<file path="src/rtl/rv4028_bus_cycle_gen_pkg.sv">
`default_nettype none
// ============================================================================
// Module      : rv4028_bus_pkg
// Description : Shared types and constants for the RV4028 bus-cycle sequencer.
//               Holds the cycle FSM state encoding, the 2-bit DDR strobe
//               codes and the bit positions inside a DDR pair.
//               A DDR pair carries [0] = level in the clk-high half and
//               [1] = level in the clk-low half of the same cycle.
// Revision    : 1.0 - initial release
// ============================================================================
package rv4028_bus_pkg;

  typedef enum logic [2:0] {
    ST_IDLE  = 3'd0,
    ST_T1    = 3'd1,
    ST_TW    = 3'd2,
    ST_T2    = 3'd3,
    ST_ABORT = 3'd4
  } state_e;

  // Strobes are active low; the two bits are the two halves of one clock.
  localparam logic [1:0] STB_IDLE    = 2'b11;  // inactive for the whole cycle
  localparam logic [1:0] STB_LATE    = 2'b01;  // falls at the mid-cycle edge
  localparam logic [1:0] STB_ON      = 2'b00;  // asserted for the whole cycle
  localparam logic [1:0] STB_RELEASE = 2'b10;  // rises at the mid-cycle edge

  localparam int DDR_HI_IDX = 0;  // clk-high half
  localparam int DDR_LO_IDX = 1;  // clk-low half

  // Strobe code belonging to each bus-cycle phase.
  function automatic logic [1:0] stb_code(input state_e st);
    case (st)
      ST_T1:   stb_code = STB_LATE;
      ST_TW:   stb_code = STB_ON;
      ST_T2:   stb_code = STB_RELEASE;
      default: stb_code = STB_IDLE;
    endcase
  endfunction

endpackage
`default_nettype wire

</file>
<file path="src/rtl/rv4028_bus_cycle_gen.sv">
`default_nettype none
// ============================================================================
// Module      : rv4028_bus_cycle_gen
// Description : Converts one accepted core request into a T1/Tw/T2 cycle on
//               the external 16-bit bus, with a minimum wait count, wait_n
//               stretching and an optional timeout abort. mreq/iorq/wr are
//               produced as DDR pairs so their edges can fall mid-cycle.
// Ports       : clk, rst_n               - clock, async active-low reset
//               req_*_i / req_ready_o    - request handshake from the core
//               resp_*_o                 - one-cycle completion pulse
//               addr_o, msk_n_o          - latched address / byte enables
//               mreq/iorq/wr_ddr_o       - strobe DDR pairs
//               rd_n_o                   - read strobe
//               wait_n_i                 - bus wait input
//               data_in_i, data_out_o,
//               data_oe_o                - bus data path
// Revision    : 1.0 - initial release
// ============================================================================
module rv4028_bus_cycle_gen
  import rv4028_bus_pkg::*;
#(
  parameter int ADDR_W   = 32,
  parameter int DATA_W   = 16,
  parameter int MSK_W    = 2,
  parameter int MIN_WAIT = 1,
  parameter int TIMEOUT  = 255
) (
  input  logic              clk,
  input  logic              rst_n,
  input  logic              req_valid_i,
  output logic              req_ready_o,
  input  logic              req_write_i,
  input  logic              req_io_i,
  input  logic [ADDR_W-1:0] req_addr_i,
  input  logic [DATA_W-1:0] req_wdata_i,
  input  logic [MSK_W-1:0]  req_msk_n_i,
  output logic              resp_valid_o,
  output logic              resp_err_o,
  output logic [DATA_W-1:0] resp_rdata_o,
  output logic [ADDR_W-1:0] addr_o,
  output logic [1:0]        mreq_ddr_o,
  output logic [1:0]        iorq_ddr_o,
  output logic [1:0]        wr_ddr_o,
  output logic              rd_n_o,
  output logic [MSK_W-1:0]  msk_n_o,
  input  logic              wait_n_i,
  input  logic [DATA_W-1:0] data_in_i,
  output logic [DATA_W-1:0] data_out_o,
  output logic              data_oe_o
);

  localparam int TCNT_W = (TIMEOUT > 0) ? $clog2(TIMEOUT + 1) : 1;

  state_e              state_q;
  logic                write_q;
  logic                io_q;
  logic [ADDR_W-1:0]   addr_q;
  logic [DATA_W-1:0]   wdata_q;
  logic [MSK_W-1:0]    msk_n_q;
  logic [3:0]          wcnt_q;
  logic [TCNT_W-1:0]   tcnt_q;
  logic [TCNT_W-1:0]   tcnt_d;
  logic                resp_valid_q;
  logic                resp_err_q;
  logic [DATA_W-1:0]   resp_rdata_q;

  logic                accept;
  logic                in_cycle;
  logic [1:0]          stb;

  assign req_ready_o = (state_q == ST_IDLE) || (state_q == ST_T2);
  assign accept      = req_valid_i && req_ready_o;
  assign tcnt_d      = tcnt_q + 1'b1;

  always_ff @(posedge clk or negedge rst_n) begin
    if (!rst_n) begin
      state_q      <= ST_IDLE;
      write_q      <= 1'b0;
      io_q         <= 1'b0;
      addr_q       <= '0;
      wdata_q      <= '0;
      msk_n_q      <= '1;
      wcnt_q       <= '0;
      tcnt_q       <= '0;
      resp_valid_q <= 1'b0;
      resp_err_q   <= 1'b0;
      resp_rdata_q <= '0;
    end else begin
      resp_valid_q <= 1'b0;
      resp_err_q   <= 1'b0;

      // Accept only happens in IDLE or T2, where the counters are free.
      if (accept) begin
        write_q <= req_write_i;
        io_q    <= req_io_i;
        addr_q  <= req_addr_i;
        wdata_q <= req_wdata_i;
        msk_n_q <= req_msk_n_i;
        wcnt_q  <= 4'(MIN_WAIT);
        tcnt_q  <= '0;
      end

      case (state_q)
        ST_IDLE: begin
          if (accept) state_q <= ST_T1;
        end
        ST_T1: begin
          if (wcnt_q == 4'd0 && wait_n_i) begin
            state_q <= ST_T2;
          end else begin
            // T1 already consumes the first minimum wait count, so exactly
            // MIN_WAIT Tw cycles follow before wait_n is looked at.
            state_q <= ST_TW;
            if (wcnt_q != 4'd0) wcnt_q <= wcnt_q - 4'd1;
          end
        end
        ST_TW: begin
          if (wcnt_q != 4'd0) begin
            wcnt_q <= wcnt_q - 4'd1;
          end else if (!wait_n_i) begin
            tcnt_q <= tcnt_d;
            if (TIMEOUT != 0 && tcnt_d == TCNT_W'(TIMEOUT)) state_q <= ST_ABORT;
          end else begin
            state_q <= ST_T2;
          end
        end
        ST_T2: begin
          resp_valid_q <= 1'b1;
          resp_rdata_q <= write_q ? '0 : data_in_i;
          state_q      <= accept ? ST_T1 : ST_IDLE;
        end
        ST_ABORT: begin
          resp_valid_q <= 1'b1;
          resp_err_q   <= 1'b1;
          resp_rdata_q <= '0;
          state_q      <= ST_IDLE;
        end
        default: state_q <= ST_IDLE;
      endcase
    end
  end

  // Strobes are decoded straight from state so an async reset idles the
  // pins without waiting for a clock edge.
  assign in_cycle   = (state_q == ST_T1) || (state_q == ST_TW) || (state_q == ST_T2);
  assign stb        = stb_code(state_q);
  assign mreq_ddr_o = io_q    ? STB_IDLE : stb;
  assign iorq_ddr_o = io_q    ? stb      : STB_IDLE;
  assign wr_ddr_o   = write_q ? stb      : STB_IDLE;
  assign rd_n_o     = !(in_cycle && !write_q);
  assign data_oe_o  = in_cycle && write_q;

  assign addr_o       = addr_q;
  assign msk_n_o      = msk_n_q;
  assign data_out_o   = wdata_q;
  assign resp_valid_o = resp_valid_q;
  assign resp_err_o   = resp_err_q;
  assign resp_rdata_o = resp_rdata_q;

endmodule
`default_nettype wire

</file>
<file path="config.mk">
export PLATFORM = ihp-sg13g2
export DESIGN_NAME = rv4028_bus_cycle_gen
export DESIGN_NICKNAME = d
export VERILOG_FILES = /design/src/rtl/rv4028_bus_cycle_gen_pkg.sv /design/src/rtl/rv4028_bus_cycle_gen.sv
export SDC_FILE = /design/constraint.sdc
export NUM_CORES = 1
export LEC_CHECK = 0
export BUFFER_PORTS_ARGS = -buffer_cell sg13g2_buf_2
export CAP_MARGIN = 10
export CORE_ASPECT_RATIO = 1.75
export CORE_UTILIZATION = 47
export CTS_CLUSTER_DIAMETER = 30
export DETAILED_ROUTE_END_ITERATION = 10
export PLACE_DENSITY = 0.79
export RECOVER_POWER = 100
export SYNTH_ARGS = -nofsm -noshare
export SYNTH_HDL_FRONTEND = slang
export SYNTH_SLANG_ARGS = --single-unit
</file>
<file path="constraint.sdc">
create_clock -name clk -period 1.4 [get_ports clk]
set_input_delay 0.07 -clock clk [delete_from_list [all_inputs] [get_ports clk]]
set_output_delay 0.07 -clock clk [all_outputs]
set_load 0.005 [all_outputs]
</file>
<file path="ihp-sg13g2_excerpts/config.mk">
# Some lines of ihp-sg13g2/config.mk
# The design's config.mk overrides what is set with ?=.
export DONT_USE_CELLS += \
sg13g2_lgcp_1 \
sg13g2_sighold \
sg13g2_slgcp_1 \
sg13g2_dfrbp_2
export IO_PLACER_V ?= Metal2
export IO_PLACER_H ?= Metal3
export CORE_MARGIN ?= 17.5
export PLACE_DENSITY ?= 0.65
export MIN_ROUTING_LAYER    ?= Metal2
export MAX_ROUTING_LAYER    ?= Metal5
</file>
<file path="ihp-sg13g2_excerpts/tech.lef">
# Some lines of ihp-sg13g2/lef/sg13g2_tech.lef
LAYER Metal1
  TYPE ROUTING ;
  DIRECTION HORIZONTAL ;
  PITCH 0.42 ;
  WIDTH 0.16 ;
END Metal1
LAYER Metal2
  TYPE ROUTING ;
  DIRECTION VERTICAL ;
  PITCH 0.48 ;
  WIDTH 0.20 ;
END Metal2
LAYER Metal3
  TYPE ROUTING ;
  DIRECTION HORIZONTAL ;
  PITCH 0.42 ;
  WIDTH 0.20 ;
END Metal3
LAYER Metal4
  TYPE ROUTING ;
  DIRECTION VERTICAL ;
  PITCH 0.48 ;
  WIDTH 0.20 ;
END Metal4
LAYER Metal5
  TYPE ROUTING ;
  DIRECTION HORIZONTAL ;
  PITCH 0.42 ;
  WIDTH 0.20 ;
END Metal5
# Some lines of ihp-sg13g2/lef/sg13g2_stdcell.lef
SITE CoreSite
  CLASS CORE ;
  SIZE 0.48 BY 3.78 ;
END CoreSite
</file>
<file path="ihp-sg13g2_excerpts/setRC.tcl">
# Some lines of ihp-sg13g2/setRC.tcl
# Resistance in kohm and capacitance in pF, per um of wire. Final timing uses extracted values instead.
set_layer_rc -layer Metal2 -resistance 2.53519E-03 -capacitance 1.69121E-04
set_layer_rc -layer Metal3 -resistance 1.54329E-03 -capacitance 1.82832E-04
set_layer_rc -layer Metal4 -resistance 6.31424E-04 -capacitance 1.66454E-04
set_layer_rc -layer Metal5 -resistance 6.84051E-04 -capacitance 8.57431E-05
set_wire_rc -signal -resistance 2.07259E-03 -capacitance 1.73072E-04
set_wire_rc -clock -resistance 2.48603E-03 -capacitance 1.44812E-04
</file>
<file path="ihp-sg13g2_excerpts/cells.lib">
/* An excerpt, not the whole library; the values are those that the flow read. It holds, for a
   selection of cell families, the type with the most instances after synthesis of run 1. Some cells
   of the worst setup path after synthesis of run 1 are included. Some of that path's arcs have
   their delay table, in full. The other tables are samples, cut to their first index points. Other
   cells, attributes and tables are omitted. */
/* ihp-sg13g2/lib/sg13g2_stdcell_typ_1p20V_25C.lib */
library (sg13g2_stdcell_typ_1p20V_25C) {
  delay_model : table_lookup;
  capacitive_load_unit (1,pf);
  leakage_power_unit : "1pW";
  time_unit : "1ns";
  voltage_unit : "1V";
  input_threshold_pct_fall : 50;
  input_threshold_pct_rise : 50;
  nom_temperature : 25;
  nom_voltage : 1.2;
  output_threshold_pct_fall : 50;
  output_threshold_pct_rise : 50;
  slew_lower_threshold_pct_fall : 20;
  slew_lower_threshold_pct_rise : 20;
  slew_upper_threshold_pct_fall : 80;
  slew_upper_threshold_pct_rise : 80;
  operating_conditions (sg13g2_stdcell_typ_1p20V_25C) {
    process : 1;
    temperature : 25;
    voltage : 1.2;
  }
  power_lut_template (POWER_7x7ds1) {
    variable_1 : input_transition_time;
    variable_2 : total_output_net_capacitance;
  }
  lu_table_template (TIMING_DELAY_7x7ds1) {
    variable_1 : input_net_transition;
    variable_2 : total_output_net_capacitance;
  }
  power_lut_template (passive_POWER_7x1ds1) {
    variable_1 : input_transition_time;
  }
  cell (sg13g2_dfrbpq_1) {
    area : 48.9888;
    cell_leakage_power : 510.516;
    pin (Q) {
      direction : "output";
      function : "IQ";
      timing () {
        related_pin : "CLK";
        timing_sense : non_unate;
        timing_type : rising_edge;
        cell_fall (TIMING_DELAY_7x7ds1) {
          index_1 ("0.0186, 0.0966, 0.174, 0.3294, 0.6408, 1.263, 2.5074");
          index_2 ("0.001, 0.0234, 0.039, 0.0648, 0.108, 0.18, 0.3");
          values ( \
            "0.154285, 0.209118, 0.243731, 0.300859, 0.396453, 0.555453, 0.820278", \
            "0.191894, 0.246853, 0.281603, 0.338701, 0.434144, 0.593605, 0.857955", \
            "0.217177, 0.272107, 0.306819, 0.363899, 0.459339, 0.618299, 0.883161", \
            "0.253708, 0.308658, 0.343414, 0.400468, 0.495945, 0.654813, 0.919667", \
            "0.304544, 0.359502, 0.394272, 0.451322, 0.546755, 0.705678, 0.97054", \
            "0.373717, 0.428682, 0.463415, 0.520528, 0.615938, 0.774976, 1.03977", \
            "0.460282, 0.51517, 0.549932, 0.607023, 0.702482, 0.861511, 1.12629" \
          );
        }
      }
    }
    pin (CLK) {
      direction : "input";
      capacitance : 0.00276968;
      internal_power () {
        rise_power (passive_POWER_7x1ds1) {
          index_1 ("0.0186, 0.0966");
          values ( \
            "0.0110468, 0.0106605" \
          );
        }
      }
    }
    pin (D) {
      direction : "input";
      capacitance : 0.00141962;
    }
    pin (RESET_B) {
      direction : "input";
      capacitance : 0.00508666;
    }
    ff (IQ,IQN) {
      clear : "RESET_B'";
      clocked_on : "CLK";
      next_state : "D";
    }
  }
  cell (sg13g2_inv_1) {
    area : 5.4432;
    cell_leakage_power : 63.0032;
    pin (Y) {
      direction : "output";
      function : "!(A)";
    }
    pin (A) {
      direction : "input";
      capacitance : 0.00286745;
    }
  }
  cell (sg13g2_mux2_1) {
    area : 18.144;
    cell_leakage_power : 246.339;
    pin (X) {
      direction : "output";
      function : "(!S*A0)+(S*A1)";
      internal_power () {
        related_pin : "S";
        rise_power (POWER_7x7ds1) {
          index_1 ("0.0186, 0.0966, 0.174");
          index_2 ("0.001, 0.0234");
          values ( \
            "0.00907677, 0.00945737", \
            "0.00898543, 0.00934673", \
            "0.00895423, 0.00924473" \
          );
        }
      }
    }
    pin (A0) {
      direction : "input";
      capacitance : 0.00278055;
    }
    pin (A1) {
      direction : "input";
      capacitance : 0.00288461;
    }
    pin (S) {
      direction : "input";
      capacitance : 0.00505031;
    }
  }
  cell (sg13g2_nand3_1) {
    area : 9.072;
    pin (Y) {
      direction : "output";
      function : "!(A*B*C)";
      timing () {
        related_pin : "A";
        timing_sense : negative_unate;
        timing_type : combinational;
        cell_fall (TIMING_DELAY_7x7ds1) {
          index_1 ("0.0186, 0.0966, 0.174, 0.3294, 0.6408, 1.263, 2.5074");
          index_2 ("0.001, 0.0234, 0.039, 0.0648, 0.108, 0.18, 0.3");
          values ( \
            "0.0439296, 0.180243, 0.273306, 0.426913, 0.684112, 1.11264, 1.82685", \
            "0.0694206, 0.217081, 0.310674, 0.464647, 0.722055, 1.15111, 1.86538", \
            "0.0856332, 0.252329, 0.347774, 0.502035, 0.759518, 1.18809, 1.90242", \
            "0.108146, 0.311207, 0.416124, 0.575859, 0.834069, 1.2623, 1.97746", \
            "0.140848, 0.401689, 0.527262, 0.708536, 0.98259, 1.41476, 2.12781", \
            "0.187646, 0.531913, 0.692326, 0.915855, 1.23504, 1.70455, 2.43509", \
            "0.254861, 0.712685, 0.926169, 1.21319, 1.61689, 2.17871, 2.99382" \
          );
        }
      }
    }
    pin (A) {
      direction : "input";
      capacitance : 0.00287977;
    }
    pin (B) {
      direction : "input";
      capacitance : 0.00300949;
    }
    pin (C) {
      direction : "input";
      capacitance : 0.00297917;
    }
  }
  cell (sg13g2_nor4_2) {
    area : 21.7728;
    pin (Y) {
      direction : "output";
      function : "!(A+B+C+D)";
      timing () {
        related_pin : "B";
        timing_sense : negative_unate;
        timing_type : combinational;
        cell_rise (TIMING_DELAY_7x7ds1) {
          index_1 ("0.0186, 0.0966, 0.174, 0.3294, 0.6408, 1.263, 2.5074");
          index_2 ("0.001, 0.0468, 0.078, 0.1296, 0.216, 0.36, 0.6");
          values ( \
            "0.106402, 0.381209, 0.565723, 0.870422, 1.38039, 2.23012, 3.64633", \
            "0.131772, 0.407908, 0.592791, 0.898184, 1.40872, 2.25888, 3.6756", \
            "0.148284, 0.429142, 0.614416, 0.91995, 1.43094, 2.28123, 3.69725", \
            "0.171035, 0.469407, 0.655678, 0.961455, 1.47611, 2.32276, 3.73989", \
            "0.198486, 0.541047, 0.735455, 1.04524, 1.55715, 2.40812, 3.82583", \
            "0.229612, 0.652975, 0.869757, 1.19948, 1.724, 2.5772, 3.99471", \
            "0.283305, 0.82364, 1.08197, 1.45514, 2.02385, 2.90841, 4.33699" \
          );
        }
      }
    }
    pin (A) {
      direction : "input";
      capacitance : 0.00575888;
    }
    pin (B) {
      direction : "input";
      capacitance : 0.00571716;
    }
    pin (C) {
      direction : "input";
      capacitance : 0.00567206;
    }
    pin (D) {
      direction : "input";
      capacitance : 0.00553397;
    }
  }
}
</file>
Use of the excerpt's cells after synthesis of run 1
{"cell_type": "dfrbpq_1", "count": 85, "total_area_um2": 4164.0}
{"cell_type": "mux2_1", "count": 54, "total_area_um2": 979.8}
{"cell_type": "inv_1", "count": 24, "total_area_um2": 130.6}
{"cell_type": "nand3_1", "count": 6, "total_area_um2": 54.4}
{"cell_type": "nor4_2", "count": 2, "total_area_um2": 43.5}
{"cell_type": "types not in the excerpt (25)", "count": 103, "total_area_um2": 1013.6}
{"cell_type": "total", "count": 274, "total_area_um2": 6386.0}

Worst setup path after synthesis of run 1, arc by arc
No wires, ideal clock.
{"block": "synth_launch", "path_kind": "register to register", "launch_clock_arrival_ns": 0.0000}
{"cell_type": "dfrbpq_1", "pins": "CLK to Q", "edges": "rise to fall", "input_slew_ns": 0.0000, "fanout": 6, "load_pF": 0.0194, "cell_delay_ns": 0.1902, "out_arrival_ns": 0.1902}
{"cell_type": "nor4_2", "pins": "B to Y", "edges": "fall to rise", "input_slew_ns": 0.0671, "fanout": 5, "load_pF": 0.0149, "cell_delay_ns": 0.2057, "out_arrival_ns": 0.3959}
{"cell_type": "nand3_1", "pins": "A to Y", "edges": "rise to fall", "input_slew_ns": 0.1869, "fanout": 6, "load_pF": 0.0200, "cell_delay_ns": 0.2314, "out_arrival_ns": 0.6273}
{"cell_type": "nor3_2", "pins": "B to Y", "edges": "fall to rise", "input_slew_ns": 0.2033, "fanout": 1, "load_pF": 0.0051, "cell_delay_ns": 0.1275, "out_arrival_ns": 0.7548}
{"cell_type": "mux2_1", "pins": "S to X", "edges": "rise to fall", "input_slew_ns": 0.0893, "fanout": 1, "load_pF": 0.0014, "cell_delay_ns": 0.1701, "out_arrival_ns": 0.9250}
{"block": "synth_path_end", "arrival_time_ns": 0.9250, "required_ns": 1.2783, "setup_slack_ns": 0.3533}

==> results of run 1 <==
==> path summary, 6_finish.rpt <==
kind                                        start                         end  depth (start not counted)
setup / recovery           state_q[0]$_DFFE_PN0P_  data_out_o[10]$_DFFE_PN0P_                          5
hold / removal                           wait_n_i      state_q[0]$_DFFE_PN0P_                          3
setup reg to reg           state_q[0]$_DFFE_PN0P_  data_out_o[10]$_DFFE_PN0P_                          5
hold reg to reg            msk_n_o[0]$_DFFE_PN1P_      msk_n_o[0]$_DFFE_PN1P_                          2
max in group asynchronous                   rst_n   data_out_o[8]$_DFFE_PN0P_                          4
min in group asynchronous                   rst_n  data_out_o[10]$_DFFE_PN0P_                          2
==> state kept, by name (all words and copies together), names as in the netlist <==
name          cells
addr_o           32
data_out_o       16
io_q              1
msk_n_o           2
resp_err_o        1
resp_rdata_o     16
resp_valid_o      1
state_q           3
tcnt_q            8
wcnt_q            4
write_q           1
==> power by group <==
part           switching [mW]  total [mW]  internal (mW)
Clock                   0.783        2.52           1.73
Combinational            1.24        2.69           1.45
Sequential              0.407        5.12           4.71
Total                    2.43        10.3           7.90
==> metal layers <==
metal,wire (um),up-vias
Metal5,28,-
Metal1,-,1549
Metal3,5232,118
Metal4,996,7
Metal2,10550,1452
==> kinds of logic after synthesis <==
| logic type | count (synthesis) | share of synthesized area |
|---|---|---|
| flip-flops | 85 | 0.6521 |
| AND/OR/NAND/NOR | 65 | 0.09689 |
| multiplexers | 55 | 0.1566 |
| buffers and inverters | 36 | 0.04006 |
| AO/OA/AOI/OAI | 32 | 0.05217 |
| XOR/XNOR | 1 | 0.002273 |
==> area by class of cell <==
| cell class | instances | area [sq um] |
|---|---|---|
| Timing Repair Buffer | 249 | 2571 |
| Inverter | 24 | 130.6 |
| Multi-Input combinational cell | 153 | 1952 |
| Fill cell | 560 | 3654 |
| Clock buffer | 17 | 749.3 |
| Clock inverter | 11 | 59.88 |
| Sequential cell | 85 | 4164 |
==> metrics by stage <==
step,instance area (sq um),util
global route,9627,0.7249
floorplan,6387,-
CTS,9807,0.7384
global placement,7871,0.5926
detailed placement,7871,0.5926
finish,9627,0.7249
==> synthesized netlist by cell type, types with 2 or more instances <==
cell and count:
buf_4 4, nor2b_1 2, nor3_2 2, a21oi_1 7, mux2_1 54, a21o_1 3
nand3_1 6, nor4_1 2, nand4_1 4, nor4_2 2, nand2_1 12, and2_1 5
nand2b_1 7, nor3_1 2, nor2_1 14, inv_1 24, a22oi_1 18, buf_1 3
buf_2 5, dfrbpq_1 85, o21ai_1 4
==> timing repair <==
item / 4_1_cts / 5_1_grt
hold buffers: 69 / 0
endpoints found under the hold margin: 70 / 0
resized for setup: 0 / 2
endpoints found under the setup margin: 0 / 5
setup buffers: 0 / 0
==> critical path: cells and delay by family (launching register included) <==
kind | cells | cell delay, ps
flip-flops | 1 | 250
AND/OR/NAND/NOR | 1 | 170
buffers and inverters | 2 | 340
XOR/XNOR | 1 | 250
multiplexers | 1 | 160
==> summary.txt, run 1 <==
Logic synthesis
  – Area leader, netlist: dfrbpq_1
  – Post-synthesis cell area: 6387 sq um
  – Synth area leaders: dfrbpq_1 65%, mux2_1 15%, a22oi_1 3.1%
  – Seq cells post-synth: 85
  – Post-synthesis sequential area ratio: 0.6521
  – Cells after Synth: 274
  – Cell variety after synth: 30
  – Share of the synthesized area in the top cell type: 0.6521
  – Syn_nets: 346
  – Synthesis Warnings: 1
  – Prevailing post-synth register cell: dfrbpq_1
  – Syn Area/Cell: 23.31 sq um

Timing
  – Pins Over Slew Limit: 0
  – WHS: 32.34 ps
  – Max Fclk: 771.8 MHz
  – Number of setup violations in the final report: 0
  – Final worst-path cycle share: 0.9255
  – Max_slew headroom: 0.8738
  – Unrepaired setup endpoints after global routing: false
  – Final Hold Fails: 0
  – Clock Skews: 13.33 ps
  – Final WS setup: 104.3 ps
  – Actual slew at the worst max-slew pin: 316.5 ps
  – Period minus WS final: 1296 ps
  – Post-route setup TNS: 0 ps
  – Pins over their fanout limit: 1

Run
  – Max_cap viols: 0

Finish
  – Most common cell after layout, fill and taps aside: buf_1
  – Fraction of layout cells with a size suffix above 1: 0.1855
  – Layout Cells excl Fill: 539
  – Area grow syn2layout: 50.74%
  – Most frequent cells in the layout: 104 x buf_1, 85 x dfrbpq_1, 76 x buf_2
  – ANT cells: 0
  – Nets: 602

Die
  – Die width: 123.1 um
  – TAP cells: 0
  – Initial Util: 0.4809
  – Num rows: 40
  – Core box area: 13280 sq um
  – Die Footprint: 23300 sq um
  – Num ports: 149
  – Die height: 189.2 um

Critical path
  – Max FO, Critical Path: 8
  – Largest stage delay, worst path: 250 ps
  – Worst Setup End Kind: flop
  – Data arrival, critical path: 1470 ps
  – Required @ worst endpoint: 1580 ps
  – Reg-to-reg setup timing slack: 100 ps
  – Critical Path Start Type: flop
  – CP cell instances: xnor2_1 -> nand2_2 -> buf_1 -> buf_2 -> mux2_1
  – Setup CP Type: reg2reg
  – CP max-delay cell: dfrbpq_1

GRT
  – First-pass GRT wire length: 25170 um
  – Metal3 usage: 0.1117
  – Pin count of the biggest net entering global routing: 17
  – GR Util Metal2: 0.3106
  – Remaining global-route overflow: 0
  – GRT Max-Usage Layer: Metal2
  – Vias in the first global route: 3176
  – Metal4 Track Usage GR: 0.01182
  – Initial antenna violation count: 0
  – GR Util All Layers: 0.1014

Routing
  – Post-route DRC: 0
  – Initial drt markers: 232
  – Vias: 3126
  – Final WL: 16810 um
  – Drt wl/cell: 31.18 um
  – Drt pass-1 iters: 4
  – Antenna-violating nets left: 0
  – Via density: 5.800

Power and ir drop
  – Total power: 10.33 mW
  – Peak supply drop: 5.575 mV
  – Leakage: 321.8 nW
  – Pwr dens: 1073 nW/um^2

Min path
  – Worst hold path type: in2reg

Placed design
  – Place WS: 103.9 ps
  – Port bufs: 148
  – Detailed placement HPWL: 10960 um
  – Routability cong.: 0.5411
  – Post-placement cell count: 442

Outcome
  – Status: complete, but fails checks
  – Failing checks: max-fanout violations

CTS
  – CTS H-tree lvls: 4
  – CTS Buffer Depth: 2
  – Worst-Skew Late Latency: 300 ps
  – Clock sinks: 85
  – Root Driver: buf_8
  – CTS clk-pin slew, worst paths: 30 ps
  – TritonCTS clock tree: done
  – CTS Buf Count: 17
Note: power is estimated with default switching activity, not from simulation.
==> inputs of run 2 (changes only) <==
Settings changed: CORE_UTILIZATION 47 to 45, PLACE_DENSITY 0.79 to 0.78.
Clock period 1.4 ns to 1.16 ns, I/O delays scaled along.
==> summary.txt, run 2 (synthesis results as in run 1) <==
Placed design
  – Post-placement cell count: 447
  – Routability cong.: 0.5231
  – Place WS: -56.77 ps
  – Detailed placement HPWL: 11240 um
  – DP Area: 7922 sq um
  – Port bufs: 148

Power and ir drop
  – Comb power frac: 0.288
  – Internal: 9.908 mW
  – Total power: 12.95 mW
  – Leakage: 353.1 nW
  – Clock Power Share: 0.234
  – Switching power of the nets: 3.043 mW
  – Pwr dens: 1307 nW/um^2
  – Switching share of power: 0.2350
  – Sequential power share: 0.477
  – Peak supply drop: 7.957 mV

Finish
  – ANT cells: 0
  – Most common cell after layout, fill and taps aside: buf_2
  – Area grow syn2layout: 55.11%
  – Layout Cells excl Fill: 553
  – Finished Cell Area: 9907 sq um
  – Post-layout util: 0.7121
  – Largest register FFs: 32
  – Fraction of layout cells with a size suffix above 1: 0.3291
  – Nets: 616
  – Most frequent cells in the layout: 150 x buf_2, 83 x dfrbpq_1, 69 x dlygate4sd3_1
  – Fill cell count: 560

CTS
  – TritonCTS clock tree: done
  – Clock sinks: 85
  – CTS H-tree lvls: 4
  – Root Driver: buf_8
  – CTS clk-pin slew, worst paths: 30 ps
  – CTS Buffer Depth: 2
  – Worst-Skew Late Latency: 290 ps
  – CTS Buf Count: 17

Timing
  – Actual slew at the worst max-slew pin: 287.8 ps
  – Final Hold Fails: 0
  – Pins Over Slew Limit: 0
  – Final WS setup: 51.08 ps
  – Max_slew headroom: 0.8852
  – Unrepaired setup endpoints after global routing: true
  – Number of setup violations in the final report: 0
  – Period minus WS final: 1109 ps
  – WHS: 82.83 ps
  – Final worst-path cycle share: 0.9560
  – Pins over their fanout limit: 1
  – Max Fclk: 901.8 MHz
  – Post-route setup TNS: 0 ps
  – Clock Skews: 9.227 ps

Critical path
  – CP max-delay cell: or4_1
  – Data arrival, critical path: 1280 ps
  – Required @ worst endpoint: 1330 ps
  – Critical Path Start Type: flop
  – Max FO, Critical Path: 6
  – Setup CP Type: reg2reg
  – Largest stage delay, worst path: 280 ps
  – CP cell instances: or4_1 -> nor4_2 -> and3_1 -> mux2_1
  – Worst Setup End Kind: flop

GRT
  – Initial antenna violation count: 0
  – Vias in the first global route: 3182
  – GR Util All Layers: 0.09806
  – Pin count of the biggest net entering global routing: 17
  – First-pass GRT wire length: 25010 um
  – Remaining global-route overflow: 0

Routing
  – Post-route DRC: 0
  – Vias: 3186
  – Drt wl/cell: 30.96 um
  – Final WL: 17120 um
  – Initial drt markers: 281
  – Antenna-violating nets left: 0
  – Metal3 WL: 5403 um
  – Drt pass-1 iters: 4
  – Via density: 5.761
  – Metal2 wire length: 10320 um
  – Metal4 Routed Length: 1393 um

Die
  – Die Footprint: 24090 sq um
  – Die height: 192.6 um
  – Num ports: 149
  – Die width: 125.1 um
  – Initial Util: 0.4591
  – Num rows: 41
  – TAP cells: 0
  – Core box area: 13910 sq um

Min path
  – Worst hold path type: in2async

Outcome
  – Status: complete, but fails checks
  – Failing checks: max-fanout violations

Run
  – Max_cap viols: 0
## run 2: cell count changes in the layout (fill, tap and decap cells not counted), sizes merged
cell and delta:
buf +14
## run 2: worst paths after layout
| path | startpoint | to | slack, ps | depth (start not counted) |
|---|---|---|---|---|
| setup / recovery | wcnt_q[0]$_DFF_PN0_ | tcnt_q[3]$_DFF_PN0_ | 50 | 4 |
| hold / removal | rst_n | addr_o[2]$_DFFE_PN0P_ | 80 | 1 |
| setup reg to reg | wcnt_q[0]$_DFF_PN0_ | tcnt_q[3]$_DFF_PN0_ | 50 | 4 |
| hold reg to reg | msk_n_o[1]$_DFFE_PN1P_ | msk_n_o[1]$_DFFE_PN1P_ | 290 | 2 |
| max in group asynchronous | rst_n | resp_rdata_o[11]$_DFFE_PN0P_ | 470 | 4 |
| min in group clk | req_valid_i | state_q[2]$_DFFE_PN0P_ | 100 | 5 |
## run 2: worst max-delay path: cells and delay by family (launching register included)
kind          cells  cell delay, ps
simple gates      3             620
flops             1             230
mux               1             150
## run 2: final cells by class
class	count	area (sq um)	area share
clock buffers	17	749.3	0.07564
inverters	24	130.6	0.01319
repair buffers	263	2829	0.2855
clock inverters	11	59.88	0.006044
flip-flops and latches	85	4168	0.4207
multi-input cells	153	1970	0.1989
## run 2: power by group through the flow
stage	logic, mW	clock network [mW]	registers (mW)
2_1_floorplan	1.81	0	6.11
3_3_place_gp	3.25	0	6.15
3_5_place_dp	3.35	0	6.20
4_1_cts	3.55	3.04	6.18
5_1_grt	4.04	3.16	6.29
6_report	3.74	3.03	6.18
## run 2: repair_timing
item | 4_1_cts | 5_1_grt
resized for setup | 2 | 6
endpoints found under the hold margin | 69 | 0
setup buffers | 1 | 8
endpoints found under the setup margin | 41 | 58
pin swaps | 1 | 4
hold buffers | 69 | 0
## run 2: per-layer routing
metal / part of all wire / vias up / track usage
Metal1: - / 1575 / -
Metal2: 0.60 / 1465 / 0.2990
Metal3: 0.32 / 146 / 0.1070
Metal4: 0.081 / 0 / 0.01473
Metal5: 0 / - / 0
==> inputs of run 3 (changes only) <==
Settings changed: ABC_AREA set to 1, CORE_MARGIN set to 20.
==> summary.txt, run 3 <==
Timing
  – Pins Over Slew Limit: 0
  – Clock Skews: 4.076 ps
  – Final Hold Fails: 0
  – Max Fclk: 865.9 MHz
  – Number of setup violations in the final report: 0
  – Unrepaired setup endpoints after global routing: true
  – WHS: 84.24 ps
  – Actual slew at the worst max-slew pin: 231.5 ps
  – Period minus WS final: 1155 ps
  – Max_slew headroom: 0.9077
  – Pins over their fanout limit: 1
  – Final worst-path cycle share: 0.9955

Logic synthesis
  – Prevailing post-synth register cell: dfrbpq_1
  – Cells after Synth: 307
  – Cell variety after synth: 26
  – Share of the synthesized area in the top cell type: 0.6382
  – Post-synthesis sequential area ratio: 0.6382
  – Seq cells post-synth: 85
  – Cell with the most instances after synthesis: dfrbpq_1
  – Most frequent cells after synthesis: 85 x dfrbpq_1, 48 x mux2_1, 44 x nand2_1, 34 x inv_1, 26 x o21ai_1
  – Synth area leaders: dfrbpq_1 64%, mux2_1 13%, nand2_1 4.9%
  – Synthesis Warnings: 1
  – Syn_nets: 379
  – Post-synthesis cell area: 6525 sq um
  – Area leader, netlist: dfrbpq_1
  – Syn Area/Cell: 21.25 sq um

Outcome
  – Failing checks: max-fanout violations
  – Status: complete, but fails checks

Die
  – Num rows: 41
  – Num ports: 149
  – Die width: 131.0 um
  – Core box area: 14060 sq um
  – TAP cells: 0
  – Die height: 199.3 um
  – Die Footprint: 26110 sq um
  – Initial Util: 0.4641

Run
  – Max_cap viols: 0

GRT
  – Vias in the first global route: 3289
  – Initial antenna violation count: 0
  – GR Util All Layers: 0.09219
  – Remaining global-route overflow: 0
  – Pin count of the biggest net entering global routing: 17
  – First-pass GRT wire length: 25520 um

Placed design
  – DP Area: 8020 sq um
  – Routability cong.: 0.5429
  – Detailed placement HPWL: 11960 um
  – Post-placement cell count: 482
  – Port bufs: 148

Finish
  – Post-layout util: 0.7100
  – Area grow syn2layout: 53.00%
  – Nets: 654
  – Finished Cell Area: 9983 sq um
  – Fraction of layout cells with a size suffix above 1: 0.2420
  – ANT cells: 0
  – Largest register FFs: 32
  – Most frequent cells in the layout: 97 x buf_1, 94 x buf_2, 82 x dfrbpq_1
  – Most common cell after layout, fill and taps aside: buf_1
  – Layout Cells excl Fill: 591

Critical path
  – Data arrival, critical path: 1330 ps
  – Critical Path Start Type: flop
  – Max FO, Critical Path: 6
  – Required @ worst endpoint: 1330 ps
  – Worst Setup End Kind: flop
  – Reg-to-reg setup timing slack: 5 ps
  – Setup CP Type: reg2reg

Routing
  – Metal4 Routed Length: 658 um
  – Metal2 wire length: 11180 um
  – Drt wl/cell: 29.26 um
  – Final WL: 17290 um
  – Via density: 5.594
  – Initial drt markers: 184
  – Post-route DRC: 0
  – Vias: 3306
  – Drt pass-1 iters: 4
  – Antenna-violating nets left: 0
  – Metal3 WL: 5454 um

CTS
  – Worst-Skew Late Latency: 290 ps
  – Root Driver: buf_8
  – TritonCTS clock tree: done
  – CTS Buf Count: 17
  – CTS H-tree lvls: 4
  – Clock sinks: 85
  – CTS clk-pin slew, worst paths: 30 ps
  – CTS Buffer Depth: 2

Min path
  – Worst hold path type: in2async

Power and ir drop
  – Pwr dens: 1240 nW/um^2
  – Total power: 12.38 mW
  – Peak supply drop: 11.30 mV
  – Leakage: 355.2 nW
## run 3: report_power, final
group	switching [mW]	total, mW	internal, mW
sequential	0.475	6.18	5.71
combinational	1.49	3.19	1.70
clock	0.914	3.00	2.09
total	2.88	12.4	9.49
## run 3: area by class of cell
cell class                 count  area (sq um)
sequential                    85          4169
fill                         583          4077
timing repair buffer         265          2772
multi-input combinational    177          2023
clock buffer                  17         749.3
inverter                      36         208.7
clock inverter                11         59.88
## run 3: final timing paths
kind	startpoint	endpoint	cells after the start
min	rst_n	addr_o[7]$_DFFE_PN0P_	1
max	state_q[2]$_DFFE_PN0P_	tcnt_q[3]$_DFF_PN0_	8
max reg2reg	state_q[2]$_DFFE_PN0P_	tcnt_q[3]$_DFF_PN0_	8
max in group asynchronous	rst_n	addr_o[24]$_DFFE_PN0P_	3
min reg2reg	wcnt_q[3]$_DFF_PN0_	wcnt_q[3]$_DFF_PN0_	2
min in group clk	wait_n_i	state_q[1]$_DFFE_PN0P_	5
## run 3: stage by stage
stage	setup TNS (ps)	worst slack, ps
6_report	0	5.174
5_1_grt	-179.5	-49.52
4_1_cts	-14.79	-5.410
3_5_place_dp	-350.8	-44.07
3_3_place_gp	0	29.75
2_1_floorplan	0	194.2
## run 3: logic make-up (layout without fill, tap and decap cells)
family | Yosys count | count (layout) | synth area share
buf+inv | 45 | 329 | 0.05617
simple gates | 90 | 90 | 0.1154
compound gates | 37 | 37 | 0.05227
flops | 85 | 85 | 0.6382
mux | 48 | 48 | 0.1335
xor+xnor | 2 | 2 | 0.004449
## run 3: metal layers
layer   vias to the layer above  part of all wire  global-route usage
Metal4                        0             0.038                   0
Metal1                     1635                 -                   -
Metal2                     1576              0.65              0.2951
Metal5                        -                 0                   0
Metal3                       95              0.32              0.1016
## run 3: timing repair
item | 4_1_cts | 5_1_grt
setup buffers | 1 | 12
resized for setup | 10 | 9
endpoints found under the setup margin | 28 | 75
hold buffers | 68 | 0
pin swaps | 1 | 5
endpoints found under the hold margin | 68 | 0
## run 3: critical path: stages, from the launching register on
cell and delay [ps]:
dfrbpq_2 220, nor3_2 180, nand2_2 110, nor2_2 120
buf_2 110, nand2b_2 50, nand2b_2 130, nor2_2 50
nand2b_1 70
